`src/rtl/btn_debounce.sv`:
```
// btn_debounce
//
// Per-channel switch conditioner that sits between the raw board switch pins
// and BTN_memory. Each channel synchronises its pin through two flops,
// rejects contact bounce with a stability counter, and produces a clean
// level plus single-cycle press and release pulses.
//
// Optional feature (compile-time macro BTN_DEBOUNCE_AUTOREPEAT_EN):
//   When defined, every channel gains an IDLE/DELAY/REPEAT FSM that emits
//   extra press pulses while a button stays held: the first one REPEAT_DELAY
//   cycles after the accepted press, then one every REPEAT_PERIOD cycles.
//   When undefined, press only marks debounced rising edges and the
//   REPEAT_* parameters have no effect.
//
// Parameters:
//   NUM_CH           number of independent switch channels
//   DEBOUNCE_CYCLES  consecutive stable cycles needed to accept a change (>= 2)
//   REPEAT_DELAY     hold time before the first auto-repeat pulse (macro only)
//   REPEAT_PERIOD    spacing of later auto-repeat pulses, >= 1 (macro only)
//
// Ports:
//   clk       in   system clock, all logic on the rising edge
//   reset     in   synchronous, active-high reset
//   switches  in   raw asynchronous switch / button inputs, one bit per channel
//   level     out  debounced switch state
//   press     out  one-cycle pulse on an accepted 0->1 change (plus repeats)
//   released  out  one-cycle pulse on an accepted 1->0 change
//                  ("release" is a reserved word, hence the past tense)
//
// Latency from the first edge that samples a new stable pin value to level
// changing is DEBOUNCE_CYCLES+2 edges: two synchroniser flops, then
// DEBOUNCE_CYCLES edges of agreement counted by cnt.

module btn_debounce #(
    parameter int NUM_CH          = 4,
    parameter int DEBOUNCE_CYCLES = 16,
    parameter int REPEAT_DELAY    = 500,
    parameter int REPEAT_PERIOD   = 100
) (
    input  logic              clk,
    input  logic              reset,
    input  logic [NUM_CH-1:0] switches,
    output logic [NUM_CH-1:0] level,
    output logic [NUM_CH-1:0] press,
    output logic [NUM_CH-1:0] released
);

    localparam int               CNT_W    = (DEBOUNCE_CYCLES > 2) ? $clog2(DEBOUNCE_CYCLES) : 1;
    localparam logic [CNT_W-1:0] CNT_LAST = CNT_W'(DEBOUNCE_CYCLES - 1);

    // Synchroniser stages: switches -> s1 -> s
    logic [NUM_CH-1:0] s1;
    logic [NUM_CH-1:0] s;

    // Stability counters, one per channel
    logic [CNT_W-1:0]  cnt [NUM_CH];

    logic [NUM_CH-1:0] differ;
    logic [NUM_CH-1:0] at_last;
    logic [NUM_CH-1:0] accept_rise;
    logic [NUM_CH-1:0] accept_fall;
    logic [NUM_CH-1:0] press_next;

    // A change is accepted on the edge where the synchronised value still
    // disagrees with level and the counter has already seen DEBOUNCE_CYCLES-1
    // disagreeing edges before this one.
    always_comb begin
        differ  = '0;
        at_last = '0;
        for (int i = 0; i < NUM_CH; i++) begin
            differ[i]  = s[i] ^ level[i];
            at_last[i] = (cnt[i] == CNT_LAST);
        end
        accept_rise = differ & at_last & s;
        accept_fall = differ & at_last & ~s;
    end

    always_ff @(posedge clk) begin
        if (reset) begin
            s1       <= '0;
            s        <= '0;
            level    <= '0;
            press    <= '0;
            released <= '0;
            for (int i = 0; i < NUM_CH; i++) begin
                cnt[i] <= '0;
            end
        end else begin
            s1       <= switches;
            s        <= s1;
            level    <= level ^ (accept_rise | accept_fall);
            press    <= press_next;
            released <= accept_fall;
            for (int i = 0; i < NUM_CH; i++) begin
                // Agreement with level (a bounce back) or an accepted change
                // both restart the count from zero.
                if (!differ[i] || at_last[i]) begin
                    cnt[i] <= '0;
                end else begin
                    cnt[i] <= cnt[i] + CNT_W'(1);
                end
            end
        end
    end

`ifdef BTN_DEBOUNCE_AUTOREPEAT_EN

    localparam int RPT_MAX = (REPEAT_DELAY > REPEAT_PERIOD) ? REPEAT_DELAY : REPEAT_PERIOD;
    localparam int RPT_W   = (RPT_MAX > 1) ? $clog2(RPT_MAX) : 1;

    localparam logic [RPT_W-1:0] DELAY_LAST  = RPT_W'(REPEAT_DELAY - 1);
    localparam logic [RPT_W-1:0] PERIOD_LAST = RPT_W'(REPEAT_PERIOD - 1);

    typedef enum logic [1:0] {
        IDLE   = 2'd0,
        DELAY  = 2'd1,
        REPEAT = 2'd2
    } rpt_state_t;

    logic [NUM_CH-1:0] rpt_fire;

    for (genvar i = 0; i < NUM_CH; i++) begin : g_rpt
        rpt_state_t       state_q;
        rpt_state_t       state_d;
        logic [RPT_W-1:0] rcnt_q;
        logic [RPT_W-1:0] rcnt_d;
        logic             fire;

        always_ff @(posedge clk) begin
            if (reset) begin
                state_q <= IDLE;
                rcnt_q  <= '0;
            end else begin
                state_q <= state_d;
                rcnt_q  <= rcnt_d;
            end
        end

        // The counter free-runs while a button is held; hitting the current
        // threshold fires one pulse and restarts it. An accepted release wins
        // over a coinciding threshold so no pulse escapes on that cycle.
        always_comb begin
            state_d = state_q;
            rcnt_d  = rcnt_q + RPT_W'(1);
            fire    = 1'b0;
            case (state_q)
                IDLE: begin
                    rcnt_d = '0;
                    if (accept_rise[i]) begin
                        state_d = DELAY;
                    end
                end
                DELAY: begin
                    if (accept_fall[i]) begin
                        state_d = IDLE;
                        rcnt_d  = '0;
                    end else if (rcnt_q == DELAY_LAST) begin
                        state_d = REPEAT;
                        rcnt_d  = '0;
                        fire    = 1'b1;
                    end
                end
                REPEAT: begin
                    if (accept_fall[i]) begin
                        state_d = IDLE;
                        rcnt_d  = '0;
                    end else if (rcnt_q == PERIOD_LAST) begin
                        rcnt_d = '0;
                        fire   = 1'b1;
                    end
                end
                default: begin
                    state_d = IDLE;
                    rcnt_d  = '0;
                end
            endcase
        end

        assign rpt_fire[i] = fire;
    end

    assign press_next = accept_rise | rpt_fire;

`else

    assign press_next = accept_rise;

    // Repeat timing only matters with auto-repeat compiled in; keep the
    // parameters referenced so the omission is clearly intentional.
    logic unused_repeat_cfg;
    assign unused_repeat_cfg = (REPEAT_DELAY > 0) ^ (REPEAT_PERIOD > 0);

`endif

endmodule
```
`config.mk`:
```
export PLATFORM = ihp-sg13g2
export DESIGN_NAME = btn_debounce
export DESIGN_NICKNAME = d
export VERILOG_FILES = /design/src/rtl/btn_debounce.sv
export SDC_FILE = /design/constraint.sdc
export NUM_CORES = 1
export LEC_CHECK = 0
export BUFFER_PORTS_ARGS = -buffer_cell sg13g2_buf_2
export CORE_MARGIN = 20
export CORE_UTILIZATION = 55
export CTS_BUF_LIST = sg13g2_buf_16
export CTS_CLUSTER_DIAMETER = 150
export CTS_CLUSTER_SIZE = 4
export DETAILED_ROUTE_END_ITERATION = 16
export PLACE_DENSITY = 0.88
export RECOVER_POWER = 25
export SYNTH_ARGS = -nofsm -noshare
export SYNTH_HDL_FRONTEND = slang
export SYNTH_SLANG_ARGS = --single-unit
export TNS_END_PERCENT = 30
```
`constraint.sdc`:
```
create_clock -name clk -period 0.9 [get_ports clk]
set_input_delay 0.135 -clock clk [delete_from_list [all_inputs] [get_ports clk]]
set_output_delay 0.135 -clock clk [all_outputs]
set_load 0.05 [all_outputs]
```
==> flow_summary_export.csv, run 1 <==
group,metric,value,unit
synth,yosysSeqAreaShare,67.9,%
hold_path,hp-class,"input pin to flip-flop",
sta,setup_viol,0,
synth,syn_inst,119,
sta,clock.fmax,1.24,GHz
critical_path,startpoint,"cnt[2][0]",
synth,yosys.cell_types.count,15,
route,drt_wl_total,3.76,mm
clock_tree,postCtsHoldBufs,0,
synth,synth.ff_latch_count,36,
layout,syn2layout_area_growth,32.2,%
placed_design,dpl_worst_slack,0.133,ns
route,drtIter0Drc,49,
global_route,antenna_found_initial,0,
placed_design,port_buffers,17,
route,wl_per_cell,20.3,um
clock_tree,htree_levels,3,
floorplanning,fp.dieH,109,um
floorplanning,start_util,59.3,%
floorplanning,dieArea,0.0118,mm2
floorplanning,ios,18,
clock_tree,clkTransAtPathRegs,0.02,ns
route,vias,924,
synth,netlist_top_cells_area,"dfrbpq_1, xor2_1, nor2_1, nor4_1, mux2_1",
global_route,grt_max_degree,9,
critical_path,endpoint,"level[2]",
critical_path,ff2ff_path_depth,3,
route,drcViolationCount,0,
power_and_ir_drop,combPwrFrac,1.5,%
synth,synth-main-ff-cell,"dfrbpq_1",
floorplanning,nWellTaps,0,
global_route,grt_pass1_wl,6.08,mm
power_and_ir_drop,power_per_cell_area,1240,mW/mm2
floorplanning,core,0.00438,mm2
layout,n_antenna_cell,0,
global_route,grt_pass1_vias,951,
power_and_ir_drop,power_switching,0.000566,W
sta,period_share,89.8,%
critical_path,cp_max_fo,5,
critical_path,critPathCaptureType,"flip-flop",
critical_path,cp.depth,3,
global_route,overflow,0,
route,viasPerCell,4.99,
layout,nets,189,
critical_path,criticalPathCategory,"flip-flop to flip-flop",
route,dr.pass1.iters,4,
critical_path,r2r-start,"cnt[2][0]",
critical_path,crit_path_start_kind,"flip-flop",
clock_tree,root_buffer,"buf_16",
critical_path,arrival,0.85,ns
sta,setup_ws,0.0914,ns
sta,min_period,0.809,ns
clock_tree,clk_path_buf_depth,2,
power_and_ir_drop,ir_drop,0.00942,V
clock_tree,cts_tree,"done",
floorplanning,die_width,109,um
synth,avgSynthCellArea,21.8,um2
sta,rsz0062_at_grt,"false",
power_and_ir_drop,clkPwrFrac,46.6,%
sta,relSlewSlack,90.7,%
critical_path,crit_family,"simple AND/OR/NAND/NOR gates",
clock_tree,clock_latency,0.16,ns
clock_tree,cts_setup_buffers,0,
synth,synth_area,0.00260,mm2
sta,setup_tns,0,ns
synth,yosysWarningCount,1,
status,status,"finished, final reports clean",
route,ant_nets,0,
clock_tree,cts_sinks,36,
global_route,grt_util_all_layers,4.82,%
power_and_ir_drop,seqPwrFrac,51.9,%
synth,synth.top_cell.area_share,67.9,%
power_and_ir_drop,p_sw_share,13.3,%
sta,clock_skew,0.00135,ns
floorplanning,rows,17,
sta,finalHoldViolCount,0,
critical_path,worstReg2RegEnd,"level[2]",
power_and_ir_drop,p_int,0.00368,W
critical_path,path_buf_inv,0,
sta,fanout_violations,0,
power_and_ir_drop,power.leakage,87.3,nW
critical_path,regToRegSetupSlack,0.09,ns
critical_path,required,0.94,ns
synth,yosys.area.top_type,"dfrbpq_1",
placed_design,dp_hpwl,2.57,mm
critical_path,crit_slowest_cell,"dfrbpq_1",
clock_tree,post_cts_resized,0,
layout,drive_gt1_share,13.5,%
sta,drv_slew,0,
clock_tree,numCtsBuffers,9,
critical_path,cp_slowest_stage_delay,0.23,ns
power_and_ir_drop,fin_total_pwr,0.00424,W
placed_design,gp_congestion,0.547,
critical_path,crit_path_cell_trace,"nand4_1 > mux2_1 > nor2_2",
sta,worst_pin_slew,0.232,ns
run,drv_cap,0,
[layout by cell type (no fill, tap or decap)]
cell	n
buf_16	9
buf_1	8
nor2b_1	8
nor2_2	4
xnor2_1	4
mux2_1	4
tiehi	36
buf_2	12
nand3_1	4
nand2b_1	4
nor4_1	8
xor2_1	12
dfrbpq_1	36
inv_1	12
nand2_1	4
nor2_1	16
nand4_1	4
[Yosys cell counts (2+ instances only)]
cell type  count
buf_1          2
dfrbpq_1      36
inv_1          8
mux2_1         4
nand2_1        4
nand2b_1       4
nand3_1        4
nand4_1        4
nor2_1        16
nor2_2         4
nor2b_1        8
nor4_1         8
xnor2_1        4
xor2_1        12
[worst min path at each step]
stage,startpoint,end,slack [ns],depth (start not counted)
after global routing,switches[2],s1[2],0.12,2
after floorplan,switches[0],s1[0],0.23,1
final,switches[2],s1[2],0.13,2
after detailed placement,s1[2],s[2],0.25,1
after CTS,switches[2],s1[2],0.12,2
after global placement,s1[0],s[0],0.25,1
[layer usage]
layer   global-route usage (%)  wire length, um
Metal2                    14.0             2300
Metal3                    6.36             1400
Metal4                       0               62
Metal5                       0                0
[metrics by stage]
step / cell area, um2 / utilization, % / cells / hold WS, ns
global route: 3430 / 78.4 / 185 / 0.124
CTS: 3450 / 78.7 / 185 / 0.122
floorplan: 2850 / - / 154 / 0.225
finish: 3430 / 78.4 / 185 / 0.128
detailed placement: 3020 / 68.8 / 172 / 0.248
global placement: 3020 / 68.8 / 172 / 0.247
[final cells by class]
| cell class | instances | area [um2] |
|---|---|---|
| Sequential cell | 36 | 1760 |
| Multi-Input combinational cell | 72 | 769 |
| Clock buffer | 9 | 408 |
| Inverter | 8 | 43.5 |
| Fill cell | 157 | 945 |
| Tie cell | 36 | 261 |
| Timing Repair Buffer | 20 | 167 |
| Clock inverter | 4 | 21.8 |
[power by group through the flow]
| stage | sequential [W] | combinational [W] | clock, W |
|---|---|---|---|
| after floorplan | 0.00221 | 0.0000431 | 0 |
| after global placement | 0.00222 | 0.0000559 | 0 |
| after detailed placement | 0.00222 | 0.0000581 | 0 |
| after CTS | 0.00220 | 0.0000589 | 0.00201 |
| after global routing | 0.00220 | 0.0000701 | 0.00206 |
| final | 0.00220 | 0.0000618 | 0.00198 |
[registers in the layout, summed over array words and instances, names as in the netlist]
name / cells
s1: 4
level: 4
s: 4
released: 4
cnt: 16
press: 4
[worst reg2reg max path, stage delays in order, from the launching register on]
cell and delay, ns:
dfrbpq_1 0.23, nand4_1 0.23, mux2_1 0.19, nor2_2 0.04
[cell families (layout without fill, tap and decap cells)]
family / Yosys count / in the layout / share of synthesized area (%)
mux: 4 / 4 / 2.79
flops: 36 / 36 / 67.9
simple gates: 52 / 52 / 17.9
xor+xnor: 16 / 16 / 8.94
buf+inv: 10 / 41 / 2.23
other cells: 1 / 36 / 0.279
Note: power is estimated with default switching activity, not from simulation.
==> run 2, diff against run 1 <==
--- a/config.mk
+++ b/config.mk
@@ -6,6 +6,7 @@
 export NUM_CORES = 1
 export LEC_CHECK = 0
 export BUFFER_PORTS_ARGS = -buffer_cell sg13g2_buf_2
+export CORE_ASPECT_RATIO = 1.1
 export CORE_MARGIN = 20
 export CORE_UTILIZATION = 55
 export CTS_BUF_LIST = sg13g2_buf_16
==> flow_summary_export.csv, run 2 (synthesis results as in run 1) <==
group,metric,value,unit
critical_path,crit_slowest_cell,"dfrbpq_1",
route,metal3WireLength,1.31,mm
route,drt_wl_total,3.59,mm
global_route,grt_pass1_vias,942,
global_route,overflow,0,
clock_tree,root_buffer,"buf_16",
clock_tree,cts_setup_buffers,0,
route,drcViolationCount,0,
sta,setup_viol,0,
clock_tree,clkTransAtPathRegs,0.02,ns
critical_path,startpoint,"cnt[0][0]",
route,wl_per_cell,19.3,um
route,wl_metal4,57,um
placed_design,post_dp_cell_area,0.00302,mm2
clock_tree,clock_latency,0.16,ns
power_and_ir_drop,ir_drop,0.00688,V
floorplanning,nWellTaps,0,
hold_path,hp-class,"input pin to flip-flop",
sta,drv_slew,0,
route,wl_metal2,2.23,mm
layout,final_cell_mix,"dfrbpq_1, tiehi, nor2_1",
critical_path,cp_max_fo,5,
sta,fanout_violations,0,
run,drv_cap,0,
layout,drive_gt1_share,13.4,%
clock_tree,clk_path_buf_depth,2,
critical_path,cp_slowest_stage_delay,0.22,ns
floorplanning,fp.dieH,112,um
floorplanning,rows,18,
floorplanning,die_width,106,um
sta,clock_skew,0.00228,ns
clock_tree,htree_levels,3,
critical_path,arrival,0.80,ns
sta,finalHoldViolCount,0,
global_route,antenna_found_initial,0,
route,ant_nets,0,
sta,min_period,0.811,ns
sta,period_share,90.1,%
floorplanning,dieArea,0.0118,mm2
sta,worst_pin_slew,0.223,ns
power_and_ir_drop,power_per_cell_area,1230,mW/mm2
critical_path,critPathCaptureType,"flip-flop",
placed_design,gp_congestion,0.487,
clock_tree,post_cts_resized,0,
power_and_ir_drop,power.leakage,88.2,nW
placed_design,port_buffers,17,
layout,syn2layout_area_growth,32.5,%
layout,final_cell_area,0.00344,mm2
floorplanning,start_util,58.5,%
route,drtIter0Drc,37,
layout,final_util,77.5,%
global_route,grt_util_all_layers,4.87,%
route,vias,899,
layout,top_register,"cnt",
placed_design,dp_hpwl,2.65,mm
layout,nets,190,
global_route,grt_max_degree,9,
clock_tree,numCtsBuffers,9,
sta,relSlewSlack,91.1,%
clock_tree,cts_tree,"done",
sta,clock.fmax,1.23,GHz
global_route,grt_pass1_wl,5.95,mm
clock_tree,postCtsHoldBufs,0,
floorplanning,core,0.00444,mm2
route,viasPerCell,4.83,
floorplanning,ios,18,
hold_path,min-delay-start,"switches[1]",
critical_path,crit_path_cell_trace,"nand4_1 > nor4_1",
critical_path,crit_path_start_kind,"flip-flop",
critical_path,required,0.89,ns
sta,setup_tns,0,ns
route,routed.top_layer,"Metal4",
layout,largest_reg_flops,16,
status,status,"finished, final reports clean",
clock_tree,cts_sinks,36,
route,dr.pass1.iters,4,
layout,n_antenna_cell,0,
sta,rsz0062_at_grt,"false",
sta,holdWs,0.131,ns
critical_path,r2r-start,"cnt[0][0]",
critical_path,criticalPathCategory,"flip-flop to flip-flop",
run 2: cell count changes in the layout (fill, tap and decap cells not counted):
cell	previous run	this run
buf_1	8	9
run 2: cell type report:
type / count / area, um2
Clock buffer: 9 / 408
Timing Repair Buffer: 21 / 174
Tie cell: 36 / 261
Inverter: 8 / 43.5
Fill cell: 169 / 1000
Multi-Input combinational cell: 72 / 769
Clock inverter: 4 / 21.8
Sequential cell: 36 / 1760
run 2: power breakdown:
group | total, W | switching, W | internal (W)
clock | 0.00198 | 0.000514 | 0.00146
sequential | 0.00220 | 0.00000976 | 0.00219
combinational | 0.0000624 | 0.0000393 | 0.0000231
run 2: worst paths after layout:
kind / cells after the start / slack, ns / end
hold reg to reg: 1 / 0.26 / s[0]
setup / recovery: 2 / 0.09 / press[0]
hold / removal: 2 / 0.13 / s1[1]
setup reg to reg: 2 / 0.09 / press[0]
run 2: worst max-delay path, delay by kind of cell, from the launching register on:
| family | cells | cell delay [ns] |
|---|---|---|
| AND/OR/NAND/NOR | 2 | 0.42 |
| flip-flops | 1 | 0.22 |
run 2: stage by stage:
stage | cells | worst slack (ns) | power (W)
CTS | 186 | 0.0994 | 0.00428
finish | 186 | 0.0893 | 0.00424
global route | 186 | 0.0219 | 0.00435
detailed placement | 173 | 0.124 | 0.00228
global placement | 173 | 0.172 | 0.00227
floorplan | 154 | 0.136 | 0.00226
run 2: routing by layer:
metal	GRT usage, %	vias to the layer above
Metal4	0	0
Metal3	6.43	20
Metal2	14.1	364
Metal5	0	-
Metal1	-	515
==> run 3, diff against run 2 <==
--- a/config.mk
+++ b/config.mk
@@ -5,15 +5,16 @@
 export SDC_FILE = /design/constraint.sdc
 export NUM_CORES = 1
 export LEC_CHECK = 0
+export ABC_AREA = 1
 export BUFFER_PORTS_ARGS = -buffer_cell sg13g2_buf_2
 export CORE_ASPECT_RATIO = 1.1
 export CORE_MARGIN = 20
-export CORE_UTILIZATION = 55
+export CORE_UTILIZATION = 26
 export CTS_BUF_LIST = sg13g2_buf_16
 export CTS_CLUSTER_DIAMETER = 150
 export CTS_CLUSTER_SIZE = 4
 export DETAILED_ROUTE_END_ITERATION = 16
-export PLACE_DENSITY = 0.88
+export PLACE_DENSITY = 0.52
 export RECOVER_POWER = 25
 export SYNTH_ARGS = -nofsm -noshare
 export SYNTH_HDL_FRONTEND = slang
==> flow_summary_export.csv, run 3 <==
group,metric,value,unit
clock_tree,cts_setup_buffers,0,
sta,setup_tns,0,ns
clock_tree,cts_sinks,36,
synth,yosys.area.top_type,"dfrbpq_1",
floorplanning,dieArea,0.0201,mm2
synth,avgSynthCellArea,19.1,um2
route,metal3WireLength,1.50,mm
critical_path,regToRegSetupSlack,0.20,ns
synth,yosys.cell_types.count,17,
placed_design,gp_congestion,0.482,
power_and_ir_drop,power.leakage,413,nW
critical_path,cp_max_fo,4,
route,vias,901,
synth,synth-main-ff-cell,"dfrbpq_1",
route,drcViolationCount,0,
sta,period_share,78.2,%
layout,final_util,35.8,%
placed_design,dp_hpwl,2.34,mm
critical_path,crit_path_start_kind,"flip-flop",
layout,nets,211,
layout,fill_cells,636,
clock_tree,clock_latency,0.16,ns
synth,yosysSeqAreaShare,65.6,%
critical_path,crit_path_cell_trace,"nand2_2 > nor2b_2 > nand2_2 > nand2_1 > nor2b_2",
route,dr.pass1.iters,4,
layout,n_antenna_cell,0,
floorplanning,core,0.00985,mm2
route,drtIter0Drc,36,
global_route,grt_max_degree,9,
clock_tree,postCtsHoldBufs,0,
sta,clock_skew,0.00655,ns
status,status,"finished, final reports clean",
placed_design,dp.cells,194,
critical_path,criticalPathCategory,"flip-flop to flip-flop",
sta,worst_pin_slew,0.229,ns
critical_path,arrival,0.74,ns
route,viasPerCell,4.35,
critical_path,required,0.94,ns
route,drt_wl_total,3.18,mm
layout,drive_gt1_share,17.9,%
critical_path,crit_family,"simple AND/OR/NAND/NOR gates",
run,drv_cap,0,
global_route,antenna_found_initial,0,
hold_path,hp-class,"input pin to flip-flop",
layout,fin_cells,207,
clock_tree,cts_tree,"done",
sta,rsz0062_at_grt,"false",
synth,syn_inst,141,
power_and_ir_drop,fin_total_pwr,0.00426,W
floorplanning,nWellTaps,0,
route,wl_metal4,6,um
synth,yosysWarningCount,1,
global_route,grt_util_all_layers,2.60,%
global_route,grt_pass1_wl,5.41,mm
layout,final_cell_area,0.00352,mm2
sta,fanout_violations,0,
floorplanning,fp.dieH,147,um
power_and_ir_drop,ir_drop,0.00807,V
critical_path,critPathCaptureType,"flip-flop",
floorplanning,die_width,137,um
sta,min_period,0.703,ns
floorplanning,start_util,27.3,%
floorplanning,ios,18,
layout,syn2layout_area_growth,31.0,%
synth,ys_top_cells_by_count,"dfrbpq_1, nor2_1, nand2_1",
global_route,grt_pass1_vias,966,
sta,relSlewSlack,90.9,%
critical_path,cp_slowest_stage_delay,0.20,ns
synth,synth.ff_latch_count,36,
route,wl_metal2,1.67,mm
layout,top_register,"cnt",
critical_path,path_buf_inv,0,
synth,synth.top_cell.area_share,65.6,%
placed_design,post_dp_cell_area,0.00310,mm2
sta,clock.fmax,1.42,GHz
placed_design,port_buffers,17,
clock_tree,htree_levels,3,
synth,synth_most_common_cell,"dfrbpq_1",
sta,setup_viol,0,
sta,finalHoldViolCount,0,
clock_tree,clk_path_buf_depth,2,
power_and_ir_drop,power_per_cell_area,1210,mW/mm2
route,ant_nets,0,
synth,synth_area,0.00269,mm2
floorplanning,rows,27,
clock_tree,root_buffer,"buf_16",
layout,largest_reg_flops,16,
route,wl_per_cell,15.3,um
sta,drv_slew,0,
clock_tree,post_cts_resized,0,
synth,netlist_top_cells_area,"dfrbpq_1, nor2_1, nand2_1, xnor2_1, nor2b_1",
global_route,overflow,0,
critical_path,crit_slowest_cell,"dfrbpq_1",
clock_tree,clkTransAtPathRegs,0.02,ns
layout,final_cell_mix,"dfrbpq_1, tiehi, nor2_1",
clock_tree,numCtsBuffers,9,
-- run 3: final timing paths --
path / from / endpoint / cells past startpoint
max: cnt[3][0] / level[3] / 5
min: switches[0] / s1[0] / 2
max reg2reg: cnt[3][0] / level[3] / 5
min reg2reg: s1[3] / s[3] / 1
-- run 3: cell type report --
class	instances	area, um2	area share, %
Sequential cell	36	1760	50.1
Multi-Input combinational cell	91	833	23.6
Clock buffer	9	408	11.6
Tie cell	36	261	7.42
Timing Repair Buffer	19	156	4.43
Inverter	12	78.0	2.22
Clock inverter	4	21.8	0.618
-- run 3: stage by stage --
| stage | hold WS, ns | worst slack, ns |
|---|---|---|
| final | 0.129 | 0.197 |
| after global routing | 0.125 | 0.108 |
| after CTS | 0.116 | 0.181 |
| after detailed placement | 0.249 | 0.136 |
| after global placement | 0.248 | 0.147 |
| after floorplan | 0.225 | 0.124 |
-- run 3: report_power, final --
part / internal [W] / switching [W]
Combinational: 0.0000205 / 0.0000384
Sequential: 0.00219 / 0.00000677
Clock: 0.00146 / 0.000537
-- run 3: routing by layer --
metal	vias to the layer above	part of all wire [%]	GRT usage [%]
Metal1	560	-	-
Metal2	339	52	6.42
Metal3	2	47	4.27
Metal4	0	0.19	0
Metal5	-	0	0
-- run 3: logic make-up (layout without fill, tap and decap cells) --
kind of cell / Yosys count / count (layout) / synth area share [%]
other: 1 / 36 / 0.270
and+or+nand+nor: 82 / 82 / 26.3
AOI/OAI and AO/OA: 1 / 1 / 0.337
buffers and inverters: 13 / 44 / 3.17
DFF: 36 / 36 / 65.6
xor gates and xnor gates: 8 / 8 / 4.32
